### config.mk
export PLATFORM = ihp-sg13g2
export DESIGN_NAME = matmul_host
export DESIGN_NICKNAME = d
export VERILOG_FILES = /design/src/rtl/matmul_host.sv
export SDC_FILE = /design/constraint.sdc
export NUM_CORES = 1
export LEC_CHECK = 0
export ABC_CLOCK_PERIOD_IN_PS = 1900
export BUFFER_PORTS_ARGS = -buffer_cell sg13g2_buf_2
export CAP_MARGIN = 10
export CORE_MARGIN = 20
export CORE_UTILIZATION = 50
export DETAILED_ROUTE_END_ITERATION = 7
export MAX_ROUTING_LAYER = Metal4
export PLACE_DENSITY = 0.76
export SLEW_MARGIN = 0
export SYNTH_ARGS = -nofsm -noshare
export SYNTH_HDL_FRONTEND = slang
export SYNTH_SLANG_ARGS = --single-unit
export TNS_END_PERCENT = 10
### constraint.sdc
create_clock -name i_clk -period 1.9 [get_ports i_clk]
set_input_delay 0.095 -clock i_clk [delete_from_list [all_inputs] [get_ports i_clk]]
set_output_delay 0.095 -clock i_clk [all_outputs]
set_load 0.02 [all_outputs]
### src/rtl/matmul_host.sv
// Host-side initiator for the 3x3 byte matrix multiplier: loads 18 operand
// bytes, runs the trigger/ready handshake, then streams the 9 result bytes.
module matmul_host #(
    parameter int unsigned SETTLE_CYCLES = 2
) (
    input  logic       i_clk,
    input  logic       i_rst_n,
    input  logic [7:0] i_rx_data,
    input  logic       i_rx_valid,
    output logic       o_rx_ready,
    output logic [7:0] o_tx_data,
    output logic       o_tx_valid,
    input  logic       i_tx_ready,
    output logic       o_mm_trigger,
    output logic [7:0] o_mm_a [9],
    output logic [7:0] o_mm_b [9],
    input  logic       i_mm_ready,
    input  logic [7:0] i_mm_result [9],
    output logic       o_busy
);

    localparam int unsigned SW = $clog2(SETTLE_CYCLES + 1);

    typedef enum logic [2:0] {
        LOAD,
        TRIG,
        WAIT_HIGH,
        SETTLE,
        SEND
    } state_t;

    state_t        r_state;
    logic [4:0]    r_cnt;
    logic [3:0]    r_idx;
    logic [SW-1:0] r_settle;
    logic          r_seen_high;
    logic [7:0]    r_res [9];

    always_ff @(posedge i_clk or negedge i_rst_n) begin
        if (!i_rst_n) begin
            r_state      <= LOAD;
            r_cnt        <= '0;
            r_idx        <= '0;
            r_settle     <= '0;
            r_seen_high  <= 1'b0;
            o_rx_ready   <= 1'b1;
            o_tx_valid   <= 1'b0;
            o_tx_data    <= '0;
            o_mm_trigger <= 1'b0;
            o_busy       <= 1'b0;
            for (int unsigned i = 0; i < 9; i++) begin
                o_mm_a[i] <= '0;
                o_mm_b[i] <= '0;
                r_res[i]  <= '0;
            end
        end else begin
            case (r_state)
                LOAD: begin
                    if (i_rx_valid && o_rx_ready) begin
                        if (r_cnt < 5'd9) begin
                            o_mm_a[r_cnt[3:0]] <= i_rx_data;
                        end else begin
                            o_mm_b[4'(r_cnt - 5'd9)] <= i_rx_data;
                        end
                        o_busy <= 1'b1;
                        if (r_cnt == 5'd17) begin
                            r_state      <= TRIG;
                            o_rx_ready   <= 1'b0;
                            o_mm_trigger <= 1'b1;
                            r_seen_high  <= 1'b0;
                        end else begin
                            r_cnt <= r_cnt + 5'd1;
                        end
                    end
                end
                // Trigger is only released after ready has been seen high and then low,
                // so a multiplier that was still busy on entry cannot miss the request.
                TRIG: begin
                    if (i_mm_ready) begin
                        r_seen_high <= 1'b1;
                    end else if (r_seen_high) begin
                        o_mm_trigger <= 1'b0;
                        r_state      <= WAIT_HIGH;
                    end
                end
                WAIT_HIGH: begin
                    if (i_mm_ready) begin
                        r_settle <= SW'(SETTLE_CYCLES);
                        r_state  <= SETTLE;
                    end
                end
                SETTLE: begin
                    if (r_settle == '0) begin
                        r_res      <= i_mm_result;
                        r_idx      <= '0;
                        o_tx_data  <= i_mm_result[0];
                        o_tx_valid <= 1'b1;
                        r_state    <= SEND;
                    end else begin
                        r_settle <= r_settle - SW'(1);
                    end
                end
                SEND: begin
                    if (i_tx_ready) begin
                        if (r_idx == 4'd8) begin
                            o_tx_valid <= 1'b0;
                            o_rx_ready <= 1'b1;
                            o_busy     <= 1'b0;
                            r_cnt      <= '0;
                            r_state    <= LOAD;
                        end else begin
                            r_idx     <= r_idx + 4'd1;
                            o_tx_data <= r_res[r_idx + 4'd1];
                        end
                    end
                end
                default: r_state <= LOAD;
            endcase
        end
    end

endmodule

==> metrics.log, run 1 <==
[metrics] outcome: completed
[metrics] Highest Clock Rate: between 600 and 700 MHz
[metrics] number of warnings reported in the yosys synthesis log: 1
[metrics] post-CTS setup buffer count: 0
[metrics] insertion delay of the later-clocked pin in the worst-skew pair: 0.29 ns
[metrics] aggregate negative setup slack: 0 ns
[metrics] horizontal extent of the die: 235.1 microns
[metrics] synth unique cells: 30
[metrics] number of detailed-routing iterations run before antenna repair: 4
[metrics] type of element launching the critical path: flip-flop
[metrics] average cell area after synthesis: 24.27 sq um
[metrics] Leak: roughly 1000 nW
[metrics] Core Area: 36830 sq um
[metrics] peak supply drop: 0.009015 V
[metrics] Final nets: 1246
[metrics] number of standard cells after synthesis: 784
[metrics] initial standard-cell utilization of the core: 0.5165
[metrics] setup slack after layout: between 0.2 and 0.3 ns
[metrics] power density of the placed cells: between 800 and 900 nW/um^2
[metrics] startpoint-to-endpoint class of the critical path: flip-flop to flip-flop
[metrics] Overflow after GRT: 0
[metrics] number of global-route vias before repair: 7573
[metrics] relative slew slack: 0.8115
[metrics] first-pass GRT wire length: 59950 microns
[metrics] number of buffers added on ports: 240
[metrics] maximum buffer depth of the clock tree: 3
[metrics] maximum net fanout on the critical path: 8
[metrics] largest net degree at the start of global routing: 9
[metrics] fin. max-slew vios: 0
[metrics] Total Routing Usage GR: 0.1330
[metrics] CTS tree: done
[metrics] final clock period utilization by the worst path: 0.8559
[metrics] final wirelength: 41310 microns
[metrics] final hold violations: 0
[metrics] clock sink total: 243
[metrics] residual DRC count: 0
[metrics] post-synthesis sequential element count: between 200 and 250
[metrics] total setup violations reported at the end of the flow: 0
[metrics] CP Data Arrival Time: 1.80 ns
[metrics] Diodes inserted: 0
[metrics] net count after synthesis: 869
[metrics] ratio of cells with drive above 1 in the final layout: 0.2575
[metrics] drt initial violations: roughly 340
[metrics] design internal power: 15.20 mW
[metrics] combinational share of power: 0.227
[metrics] antenna-violating nets left: 0
[metrics] clock root buffer: buf_8
[metrics] Metal4 wire length: 863 microns
[metrics] max capacitance violation total: 0
[metrics] number of tap cells inserted: 0
[metrics] routed len/inst: 35.58 microns
[metrics] worst endpoint required time: 2.07 ns
[metrics] total length of routed Metal3 wires: 18950 microns
[metrics] via total after detailed routing: 7093
[metrics] height of the chip: 235.1 microns
[metrics] clock transition at the registers of the reported paths: about 0.020 ns
[metrics] min Tclk post-route: around 1.6 ns
[metrics] worst setup timing slack at the placement stage: 0.2943 ns
[metrics] IO Count: about 240
[metrics] fill cell count: 1592
[metrics] unrepaired setup endpoints after global routing: false
[metrics] max-fanout violation count: 0
[metrics] area growth from synthesis to layout: 26.28%
[metrics] number of CTS-inserted buffers: 40
[metrics] Critical Path Sink Type: flip-flop
[metrics] Clk pwr share: 0.219
[metrics] cell row count: 50
[metrics] H-tree lvl count: 3
[metrics] gpl congestion: 0.6989
[metrics] sequential-to-total area share from yosys stat: 0.6258
[metrics] net switching power: about 4.6 mW
[metrics] Layout Cell Area excl Fill: 24020 sq um
[metrics] Hold Path Class: input port to flip-flop
[metrics] die area: ~55000 sq um
[metrics] Slew @ Worst Pin: 0.4727 ns
[metrics] relative contribution of sequential cells to total power: 0.554
[metrics] Post-Synthesis Cell Area: 19020 sq um
[metrics] initial antenna violation count: 0
[metrics] post-detailed-route via-to-cell ratio: 6.109
[metrics] Metal2 layer wirelength in the final routing: 21500 microns
[metrics] Switching Share: 0.2310
[metrics] Detail Placement HPWL: 31000 microns
[metrics] worst setup skew after layout: roughly 0.0094 ns
[metrics] post-placement cell area: 21320 sq um
-- Yosys cell counts --
library cell | instances | share of area
nand4_1 | 3 | 0.0017
and3_1 | 1 | 0.00067
and2_1 | 7 | 0.0033
nor2b_1 | 30 | 0.014
a21o_1 | 5 | 0.0033
nand2b_1 | 15 | 0.0072
a22oi_1 | 19 | 0.011
nor3_2 | 3 | 0.0026
mux2_1 | 208 | 0.20
nor4_1 | 1 | 0.00057
buf_4 | 8 | 0.0061
or2_1 | 3 | 0.0014
buf_2 | 16 | 0.0076
nand2_1 | 38 | 0.014
buf_8 | 4 | 0.0050
xor2_1 | 1 | 0.00076
dfrbpq_1 | 243 | 0.63
a221oi_1 | 9 | 0.0069
nand3b_1 | 2 | 0.0013
nor2_2 | 1 | 0.00057
a21oi_1 | 28 | 0.013
buf_1 | 44 | 0.017
nor3_1 | 4 | 0.0019
nor4_2 | 4 | 0.0046
nor2_1 | 21 | 0.0080
or3_1 | 10 | 0.0067
o21ai_1 | 25 | 0.012
nand3_1 | 7 | 0.0033
inv_1 | 16 | 0.0046
mux4_1 | 8 | 0.016
-- power by group through the flow --
| stage | registers (mW) | clock network [mW] | logic [mW] |
|---|---|---|---|
| detailed placement | 11.0 | 0 | 4.43 |
| CTS | 11.0 | 4.34 | 4.52 |
| global route | 11.1 | 4.52 | 4.82 |
| global placement | 11.0 | 0 | 4.34 |
| finish | 11.0 | 4.33 | 4.49 |
| floorplan | 11.4 | 0 | 2.13 |
-- final cells by class --
cell class,count,area [sq um],share of cell area
clock buffer,42,1709,0.07115
multi-input combinational,453,6358,0.2647
timing repair buffer,407,3964,0.1650
inverter,16,87.09,0.003625
sequential,243,11900,0.4955
-- cells in the final DEF, fill, tap and decap left out, types with 21 or more instances in the layout --
cell type | netlist | layout
dfrbpq_1 | 243 | 243
nor2b_1 | 30 | 30
mux2_1 | 208 | 208
nor2_1 | 21 | 21
nand2_1 | 38 | 38
buf_1 | 44 | 97
a21oi_1 | 28 | 28
dlygate4sd3_1 | 0 | 61
o21ai_1 | 25 | 25
buf_16 | 0 | 33
buf_2 | 16 | 248
-- state kept, by name, indices dropped and copies added (netlist names) --
name / count
o_mm_a: 72
r_settle: 2
o_rx_ready: 1
r_state: 3
o_mm_trigger: 1
r_res: 72
o_mm_b: 72
o_tx_data: 8
o_busy: 1
r_cnt: 5
r_seen_high: 1
o_tx_valid: 1
r_idx: 4
-- what timing repair did --
item,in CTS,in global routing
hold buffers,59,2
gates resized for setup,0,0
hold endpoints to repair,59,2
-- critical path: stages (launching register included) --
cell and delay, ns:
dfrbpq_1 0.20, or2_1 0.21, nor3_2 0.20, nand3_1 0.21, nor4_2 0.42, mux2_1 0.26
-- layer usage --
layer,GRT usage,up-vias,share of wire
Metal1,-,3698,-
Metal2,0.2353,3260,0.52
Metal3,0.1566,135,0.46
Metal4,0.0004761,0,0.021
Metal5,-,-,0
-- through the flow --
| stage | total power, mW | hold WS, ns | instances | utilization |
|---|---|---|---|---|
| finish | 19.77 | 0.01513 | 1161 | 0.6522 |
| global route | 20.48 | 0.0008739 | 1161 | 0.6522 |
| CTS | 19.83 | 0.0002451 | 1159 | 0.6513 |
| detailed placement | 15.44 | 0.2791 | 1058 | 0.5788 |
| global placement | 15.32 | 0.2741 | 1058 | 0.5788 |
| floorplan | 13.54 | 0.1920 | 784 | - |
-- worst paths after layout --
path | end | depth (start not counted) | startpoint | slack [ns]
setup / recovery | o_mm_a[50]$_DFFE_PN0P_ | 5 | r_state[1]$_DFFE_PN0P_ | 0.27
hold / removal | r_res[5]$_DFFE_PN0P_ | 2 | i_mm_result[5] | 0.02
setup reg to reg | o_mm_a[50]$_DFFE_PN0P_ | 5 | r_state[1]$_DFFE_PN0P_ | 0.27
hold reg to reg | r_res[67]$_DFFE_PN0P_ | 2 | r_res[67]$_DFFE_PN0P_ | 0.28
max in group asynchronous | r_res[21]$_DFFE_PN0P_ | 4 | i_rst_n | 1.15
min in group asynchronous | o_mm_a[48]$_DFFE_PN0P_ | 2 | i_rst_n | 0.21
-- cells by family after synthesis --
kind of cell / after synthesis / synth area share
buffers and inverters: 88 / 0.04006
AO/OA/AOI/OAI: 86 / 0.04632
flip-flops: 243 / 0.6258
AND/OR/NAND/NOR: 150 / 0.07268
XOR/XNOR: 1 / 0.0007630
multiplexers: 216 / 0.2144
(Power assumes the default switching activity.)
==> inputs of run 2 (changes only) <==
--- a/config.mk
+++ b/config.mk
@@ -5,14 +5,14 @@
 export SDC_FILE = /design/constraint.sdc
 export NUM_CORES = 1
 export LEC_CHECK = 0
-export ABC_CLOCK_PERIOD_IN_PS = 1900
+export ABC_CLOCK_PERIOD_IN_PS = 1300
 export BUFFER_PORTS_ARGS = -buffer_cell sg13g2_buf_2
 export CAP_MARGIN = 10
 export CORE_MARGIN = 20
-export CORE_UTILIZATION = 50
+export CORE_UTILIZATION = 49
 export DETAILED_ROUTE_END_ITERATION = 7
 export MAX_ROUTING_LAYER = Metal4
-export PLACE_DENSITY = 0.76
+export PLACE_DENSITY = 0.78
 export SLEW_MARGIN = 0
 export SYNTH_ARGS = -nofsm -noshare
 export SYNTH_HDL_FRONTEND = slang
==> constraint.sdc (replaced) <==
create_clock -name i_clk -period 1.3 [get_ports i_clk]
set_input_delay 0.065 -clock i_clk [delete_from_list [all_inputs] [get_ports i_clk]]
set_output_delay 0.065 -clock i_clk [all_outputs]
set_load 0.02 [all_outputs]
==> metrics.log, run 2 (synthesis results as in run 1) <==
[metrics] largest net degree at the start of global routing: 9 (unchanged)
[metrics] antenna-violating nets left: 0 (unchanged)
[metrics] unrepaired setup endpoints after global routing: true
[metrics] IO Count: 241 (unchanged)
[metrics] die area: 56190 sq um (+1.7%)
[metrics] first-pass GRT wire length: 62830 microns (+4.8%)
[metrics] H-tree lvl count: 3 (unchanged)
[metrics] maximum net fanout on the critical path: 8 (unchanged)
[metrics] Diodes inserted: 0 (unchanged)
[metrics] final wirelength: 43440 microns (+5.2%)
[metrics] post-placement cell area: 21860 sq um (+2.5%)
[metrics] Leak: 1057 nW (+4.2%)
[metrics] number of CTS-inserted buffers: 40 (unchanged)
[metrics] Detail Placement HPWL: 31540 microns (+1.8%)
[metrics] CP Data Arrival Time: 1.41 ns (-0.39 ns)
[metrics] clock transition at the registers of the reported paths: 0.03 ns (about the same)
[metrics] Layout Cell Area excl Fill: 24900 sq um (+3.7%)
[metrics] number of buffers added on ports: 240 (unchanged)
[metrics] residual DRC count: 0 (unchanged)
[metrics] type of element launching the critical path: flip-flop
[metrics] power density of the placed cells: 1175 nW/um^2 (+43%)
[metrics] final hold violations: 0 (unchanged)
[metrics] clock sink total: 243 (unchanged)
[metrics] min Tclk post-route: 1.241 ns (-0.3853 ns)
[metrics] Final nets: 1304 (+4.7%)
[metrics] ratio of cells with drive above 1 in the final layout: 0.2871 (+0.02958)
[metrics] max-fanout violation count: 0 (unchanged)
[metrics] final clock period utilization by the worst path: 0.9546 (+0.09867)
[metrics] total setup violations reported at the end of the flow: 0 (unchanged)
[metrics] Slew @ Worst Pin: 0.2817 ns (-0.1910 ns)
[metrics] Total Routing Usage GR: 0.1372 (+0.004237)
[metrics] commonest non-fill, non-tap cell in the layout: buf_2
[metrics] CTS tree: done
[metrics] Largest regs: o_mm_a (72), o_mm_b (72), r_res (72)
[metrics] Overflow after GRT: 0 (unchanged)
[metrics] gpl congestion: 0.7031 (+0.60%)
[metrics] via total after detailed routing: 7504 (+5.8%)
[metrics] max capacitance violation total: 0 (unchanged)
[metrics] worst setup skew after layout: 0.01344 ns (+0.004083 ns)
[metrics] Hold Path Class: input port to flip-flop
[metrics] worst endpoint required time: 1.47 ns (-0.60 ns)
[metrics] relative slew slack: 0.8876 (+0.07616)
[metrics] Highest Clock Rate: 805.8 MHz (+31%)
[metrics] number of detailed-routing iterations run before antenna repair: 4 (unchanged)
[metrics] initial antenna violation count: 0 (unchanged)
[metrics] hold slack final: 0.03871 ns (+0.02358 ns)
[metrics] Critical Path Sink Type: flip-flop
[metrics] final core area utilization: 0.6563 (+0.004120)
[metrics] highest-count cells in the layout ignoring fill and taps: 265 x buf_2, 240 x dfrbpq_1, 208 x mux2_1
[metrics] clock root buffer: buf_8
[metrics] number of global-route vias before repair: 7903 (+4.4%)
[metrics] area growth from synthesis to layout: 30.89%
[metrics] routed len/inst: 35.64 microns (+0.16%)
[metrics] Core Area: 37940 sq um (+3.0%)
[metrics] maximum buffer depth of the clock tree: 3 (unchanged)
[metrics] initial standard-cell utilization of the core: 0.5014 (-0.01507)
[metrics] drt initial violations: 371 (+8.8%)
[metrics] fin. max-slew vios: 0 (unchanged)
[metrics] peak supply drop: 0.01899 V (+110%)
[metrics] number of tap cells inserted: 0 (unchanged)
[metrics] insertion delay of the later-clocked pin in the worst-skew pair: 0.30 ns (about the same)
[metrics] outcome: completed
[metrics] height of the chip: 237.0 microns (+0.84%)
[metrics] cell row count: 51 (+2.0%)
[metrics] startpoint-to-endpoint class of the critical path: flip-flop to flip-flop
[metrics] horizontal extent of the die: 237.0 microns (+0.84%)
[metrics] post-detailed-route via-to-cell ratio: 6.156 (+0.76%)
==> run 2: cell count changes in the layout (fill, tap and decap cells not counted), moves of 3 or more <==
cell	change
dfrbpq_1	-3
buf_4	+12
buf_8	+12
dlygate4sd3_1	+12
buf_1	+5
buf_2	+17
dfrbpq_2	+3
==> run 2: what timing repair did <==
action | in CTS | in global routing
endpoints found under the hold margin | 73 | 0
setup endpoints to repair | 10 | 152
setup buffers | 0 | 5
hold buffers | 73 | 0
pin swaps | 2 | 7
gates cloned | 0 | 0
gates resized for setup | 4 | 23
==> run 2: routing by layer <==
layer   up-vias  GRT usage  wire length, microns
Metal2     3544     0.2414                 22560
Metal4        0   0.002734                   907
Metal5        -          -                     0
Metal1     3830          -                     -
Metal3      130     0.1610                 19970
==> run 2: area by class of cell <==
type,count,area [sq um]
fillers,1592,13040
repair buffers,465,4808
multi-input cells,453,6387
inverters,16,87.09
clock buffers,42,1709
flip-flops and latches,243,11910
==> run 2: stage by stage <==
stage / TNS (ns) / worst slack [ns] / std cells / power (mW)
after floorplan: 0 / 0.03038 / 784 / 19.78
final: 0 / 0.05906 / 1219 / 29.26
after global routing: -0.1350 / -0.03416 / 1219 / 30.32
after global placement: -0.01444 / -0.01444 / 1099 / 22.57
after detailed placement: -0.02713 / -0.01312 / 1099 / 22.74
after CTS: 0 / 0.0007828 / 1214 / 29.21
==> run 2: worst paths after layout <==
check / start / end / slack [ns] / depth (start not counted)
min in group asynchronous: i_rst_n / o_mm_b[56]$_DFFE_PN0P_ / 0.18 / 2
worst max register to register: r_idx[0]$_DFFE_PN0P_ / o_tx_data[5]$_DFFE_PN0P_ / 0.06 / 5
worst min register to register: r_res[64]$_DFFE_PN0P_ / r_res[64]$_DFFE_PN0P_ / 0.29 / 2
max in group asynchronous: i_rst_n / o_mm_a[21]$_DFFE_PN0P_ / 0.71 / 3
worst min-delay path: i_rx_data[6] / o_mm_b[70]$_DFFE_PN0P_ / 0.04 / 2
worst max-delay path: r_idx[0]$_DFFE_PN0P_ / o_tx_data[5]$_DFFE_PN0P_ / 0.06 / 5
==> run 2: power by group <==
group | switching, mW | total (mW) | internal (mW)
Sequential | 1.35 | 16.0 | 14.7
Combinational | 3.33 | 6.89 | 3.56
Clock | 2.14 | 6.33 | 4.19
Total | 6.83 | 29.3 | 22.4
==> run 2: worst max-delay path, stage by stage (launching register included) <==
cell and delay, ns:
dfrbpq_1 0.23, nor2b_1 0.17, and2_2 0.21, a22oi_1 0.14, a221oi_1 0.22, or3_1 0.15
==> inputs of run 3 (changes only) <==
--- a/config.mk
+++ b/config.mk
@@ -6,13 +6,13 @@
 export NUM_CORES = 1
 export LEC_CHECK = 0
 export ABC_CLOCK_PERIOD_IN_PS = 1300
-export BUFFER_PORTS_ARGS = -buffer_cell sg13g2_buf_2
 export CAP_MARGIN = 10
 export CORE_MARGIN = 20
-export CORE_UTILIZATION = 49
+export CORE_UTILIZATION = 50
 export DETAILED_ROUTE_END_ITERATION = 7
+export DONT_BUFFER_PORTS = 1
 export MAX_ROUTING_LAYER = Metal4
-export PLACE_DENSITY = 0.78
+export PLACE_DENSITY = 0.71
 export SLEW_MARGIN = 0
 export SYNTH_ARGS = -nofsm -noshare
 export SYNTH_HDL_FRONTEND = slang
==> metrics.log, run 3 (synthesis results as in run 1) <==
[metrics] height of the chip: 235.1 microns (-0.84%)
[metrics] final clock period utilization by the worst path: 0.9780 (+0.02346)
[metrics] startpoint-to-endpoint class of the critical path: flip-flop to flip-flop
[metrics] Diodes inserted: 0 (unchanged)
[metrics] Max stage delay on crit path: 0.19 ns (-0.04 ns)
[metrics] ratio of cells with drive above 1 in the final layout: 0.1067 (-0.1804)
[metrics] top routing layer in use: Metal4
[metrics] highest-delay cell along the critical path: dfrbpq_2
[metrics] Highest Clock Rate: 786.5 MHz (-2.4%)
[metrics] drt initial violations: 418 (+13%)
[metrics] area occupied by multi-input gates: 6374 sq um (-0.20%)
[metrics] relative slew slack: 0.7875 (-0.1002)
[metrics] gpl congestion: 0.7193 (+2.3%)
[metrics] antenna-violating nets left: 0 (unchanged)
[metrics] number of tap cells inserted: 0 (unchanged)
[metrics] max-fanout violation count: 4 (+4)
[metrics] initial standard-cell utilization of the core: 0.5165 (+0.01507)
[metrics] peak supply drop: 0.01572 V (-17%)
[metrics] number of CTS-inserted buffers: 40 (unchanged)
[metrics] worst endpoint required time: 1.46 ns (about the same)
[metrics] CTS tree: done
[metrics] commonest non-fill, non-tap cell in the layout: dfrbpq_1
[metrics] worst setup skew after layout: 0.008571 ns (-0.004871 ns)
[metrics] total length of routed Metal3 wires: 18660 microns (-6.6%)
[metrics] number of global-route vias before repair: 6710 (-15%)
[metrics] Metal2 layer wirelength in the final routing: 20670 microns (-8.4%)
[metrics] critical path cell sequence: nand2b_2 -> nor3_2 -> nand3_1 -> buf_4 -> nand2b_1 -> buf_4 -> mux2_1
[metrics] buffer and inverter count on the worst path: 2 (+2)
[metrics] number of buffers added on ports: 0 (-100%)
[metrics] cell row count: 50 (-2.0%)
[metrics] Total Routing Usage GR: 0.1273 (-0.009879)
[metrics] clock root buffer: buf_8
[metrics] die area: 55250 sq um (-1.7%)
[metrics] Core Area: 36830 sq um (-2.9%)
[metrics] Largest regs: o_mm_a (72), o_mm_b (72), r_res (72)
[metrics] final hold violations: 62 (+62)
[metrics] cell mode on critical path: buf_4
[metrics] largest delay contributor family on the critical path: simple AND/OR/NAND/NOR gates
[metrics] highest-count cells in the layout ignoring fill and taps: 239 x dfrbpq_1, 208 x mux2_1, 85 x dlygate4sd3_1
[metrics] start point of the critical path: r_state[2]$_DFFE_PN0P_
[metrics] Layout Cell Area excl Fill: 22350 sq um (-10%)
[metrics] post-placement cell area: 19040 sq um (-13%)
[metrics] area growth from synthesis to layout: 17.48%
[metrics] startpoint of the worst-slack reg-to-reg timing path: r_state[2]$_DFFE_PN0P_
[metrics] Overflow after GRT: 0 (unchanged)
[metrics] fill cell count: 1634 (+2.6%)
[metrics] IO Count: 241 (unchanged)
[metrics] min Tclk post-route: 1.271 ns (+0.03050 ns)
[metrics] Critical Path Sink Type: flip-flop
[metrics] total setup violations reported at the end of the flow: 0 (unchanged)
[metrics] residual DRC count: 0 (unchanged)
[metrics] fin. max-slew vios: 0 (unchanged)
[metrics] Detail Placement HPWL: 27830 microns (-12%)
[metrics] Slew @ Worst Pin: 0.5329 ns (+0.2512 ns)
[metrics] clock sink total: 243 (unchanged)
[metrics] CP Data Arrival Time: 1.43 ns (+0.02 ns)
[metrics] power density of the placed cells: 1241 nW/um^2 (+5.6%)
[metrics] maximum buffer depth of the clock tree: 3 (unchanged)
[metrics] aggregate negative setup slack: 0 ns (unchanged)
[metrics] Sequential Area: 11910 sq um (about the same)
[metrics] unrepaired setup endpoints after global routing: true
[metrics] violations in the final reports: hold timing, fanout limit
[metrics] type of element launching the critical path: flip-flop
[metrics] Leak: 1111 nW (+5.1%)
[metrics] insertion delay of the later-clocked pin in the worst-skew pair: 0.29 ns (about the same)
[metrics] first-pass GRT wire length: 57090 microns (-9.1%)
[metrics] clock transition at the registers of the reported paths: 0.02 ns (about the same)
[metrics] maximum net fanout on the critical path: 8 (unchanged)
[metrics] hold slack final: -0.05811 ns (-0.09682 ns)
[metrics] H-tree lvl count: 3 (unchanged)
[metrics] largest net degree at the start of global routing: 244 (+235)
[metrics] Metal4 wire length: 889 microns (-2.0%)
[metrics] Final nets: 1013 (-22%)
[metrics] outcome: complete, but fails checks
[metrics] max capacitance violation total: 0 (unchanged)
[metrics] post-detailed-route via-to-cell ratio: 7.031 (+14%)
[metrics] routed len/inst: 43.34 microns (+22%)
[metrics] horizontal extent of the die: 235.1 microns (-0.84%)
[metrics] initial antenna violation count: 0 (unchanged)
[metrics] via total after detailed routing: 6525 (-13%)
[metrics] number of detailed-routing iterations run before antenna repair: 5 (+1)
[metrics] final wirelength: 40220 microns (-7.4%)
[metrics] Hold Path Class: input port to asynchronous set/reset pin
-- run 3: final timing paths --
check / to / slack (ns) / cells after the start
max: o_mm_a[17]$_DFFE_PN0P_ / 0.03 / 7
min: r_res[63]$_DFFE_PN0P_ / -0.06 / 0
max reg2reg: o_mm_a[17]$_DFFE_PN0P_ / 0.03 / 7
min reg2reg: r_res[66]$_DFFE_PN0P_ / 0.29 / 2
max in group asynchronous: r_res[55]$_DFFE_PN0P_ / 0.98 / 1
min in group i_clk: o_tx_data[6]$_DFFE_PN0P_ / 0.02 / 3
-- run 3: worst register-to-register path: stages (launching register included) --
cell and delay [ns]:
dfrbpq_2 0.19, nand2b_2 0.14, nor3_2 0.15, nand3_1 0.12, buf_4 0.11, nand2b_1 0.13, buf_4 0.15, mux2_1 0.15
-- run 3: layout make-up --
class,count,area share
flip-flops and latches,243,0.5330
clock buffers,42,0.07647
multi-input cells,453,0.2852
repair buffers,174,0.1015
inverters,16,0.003897
-- run 3: routing by layer --
metal   vias to the layer above  track usage
Metal5                        -            -
Metal4                        0     0.001190
Metal1                     3245            -
Metal2                     3152       0.2247
Metal3                      128       0.1498
-- run 3: repair_timing --
| action | 4_1_cts | 5_1_grt |
|---|---|---|
| pin swaps | 3 | 6 |
| setup buffers | 3 | 3 |
| gates resized for setup | 7 | 17 |
| hold buffers | 78 | 7 |
| hold endpoints to repair | 221 | 76 |
| setup endpoints to repair | 75 | 109 |
-- run 3: where the power goes --
| part | switching (mW) | internal (mW) |
|---|---|---|
| registers | 2.88 | 14.7 |
| clock network | 2.13 | 4.19 |
| logic | 1.41 | 2.42 |
-- run 3: through the flow --
stage	utilization	hold WS [ns]	power [mW]	setup WS [ns]	instances
global placement	0.5168	0.1935	20.97	-0.05665	787
finish	0.6068	-0.05811	27.73	0.02856	928
detailed placement	0.5168	0.1954	21.16	-0.06096	787
global route	0.6068	0.002724	28.69	-0.03997	928
CTS	0.5995	-0.1029	27.68	-0.0006940	910
floorplan	-	0.1620	19.78	0.03038	784
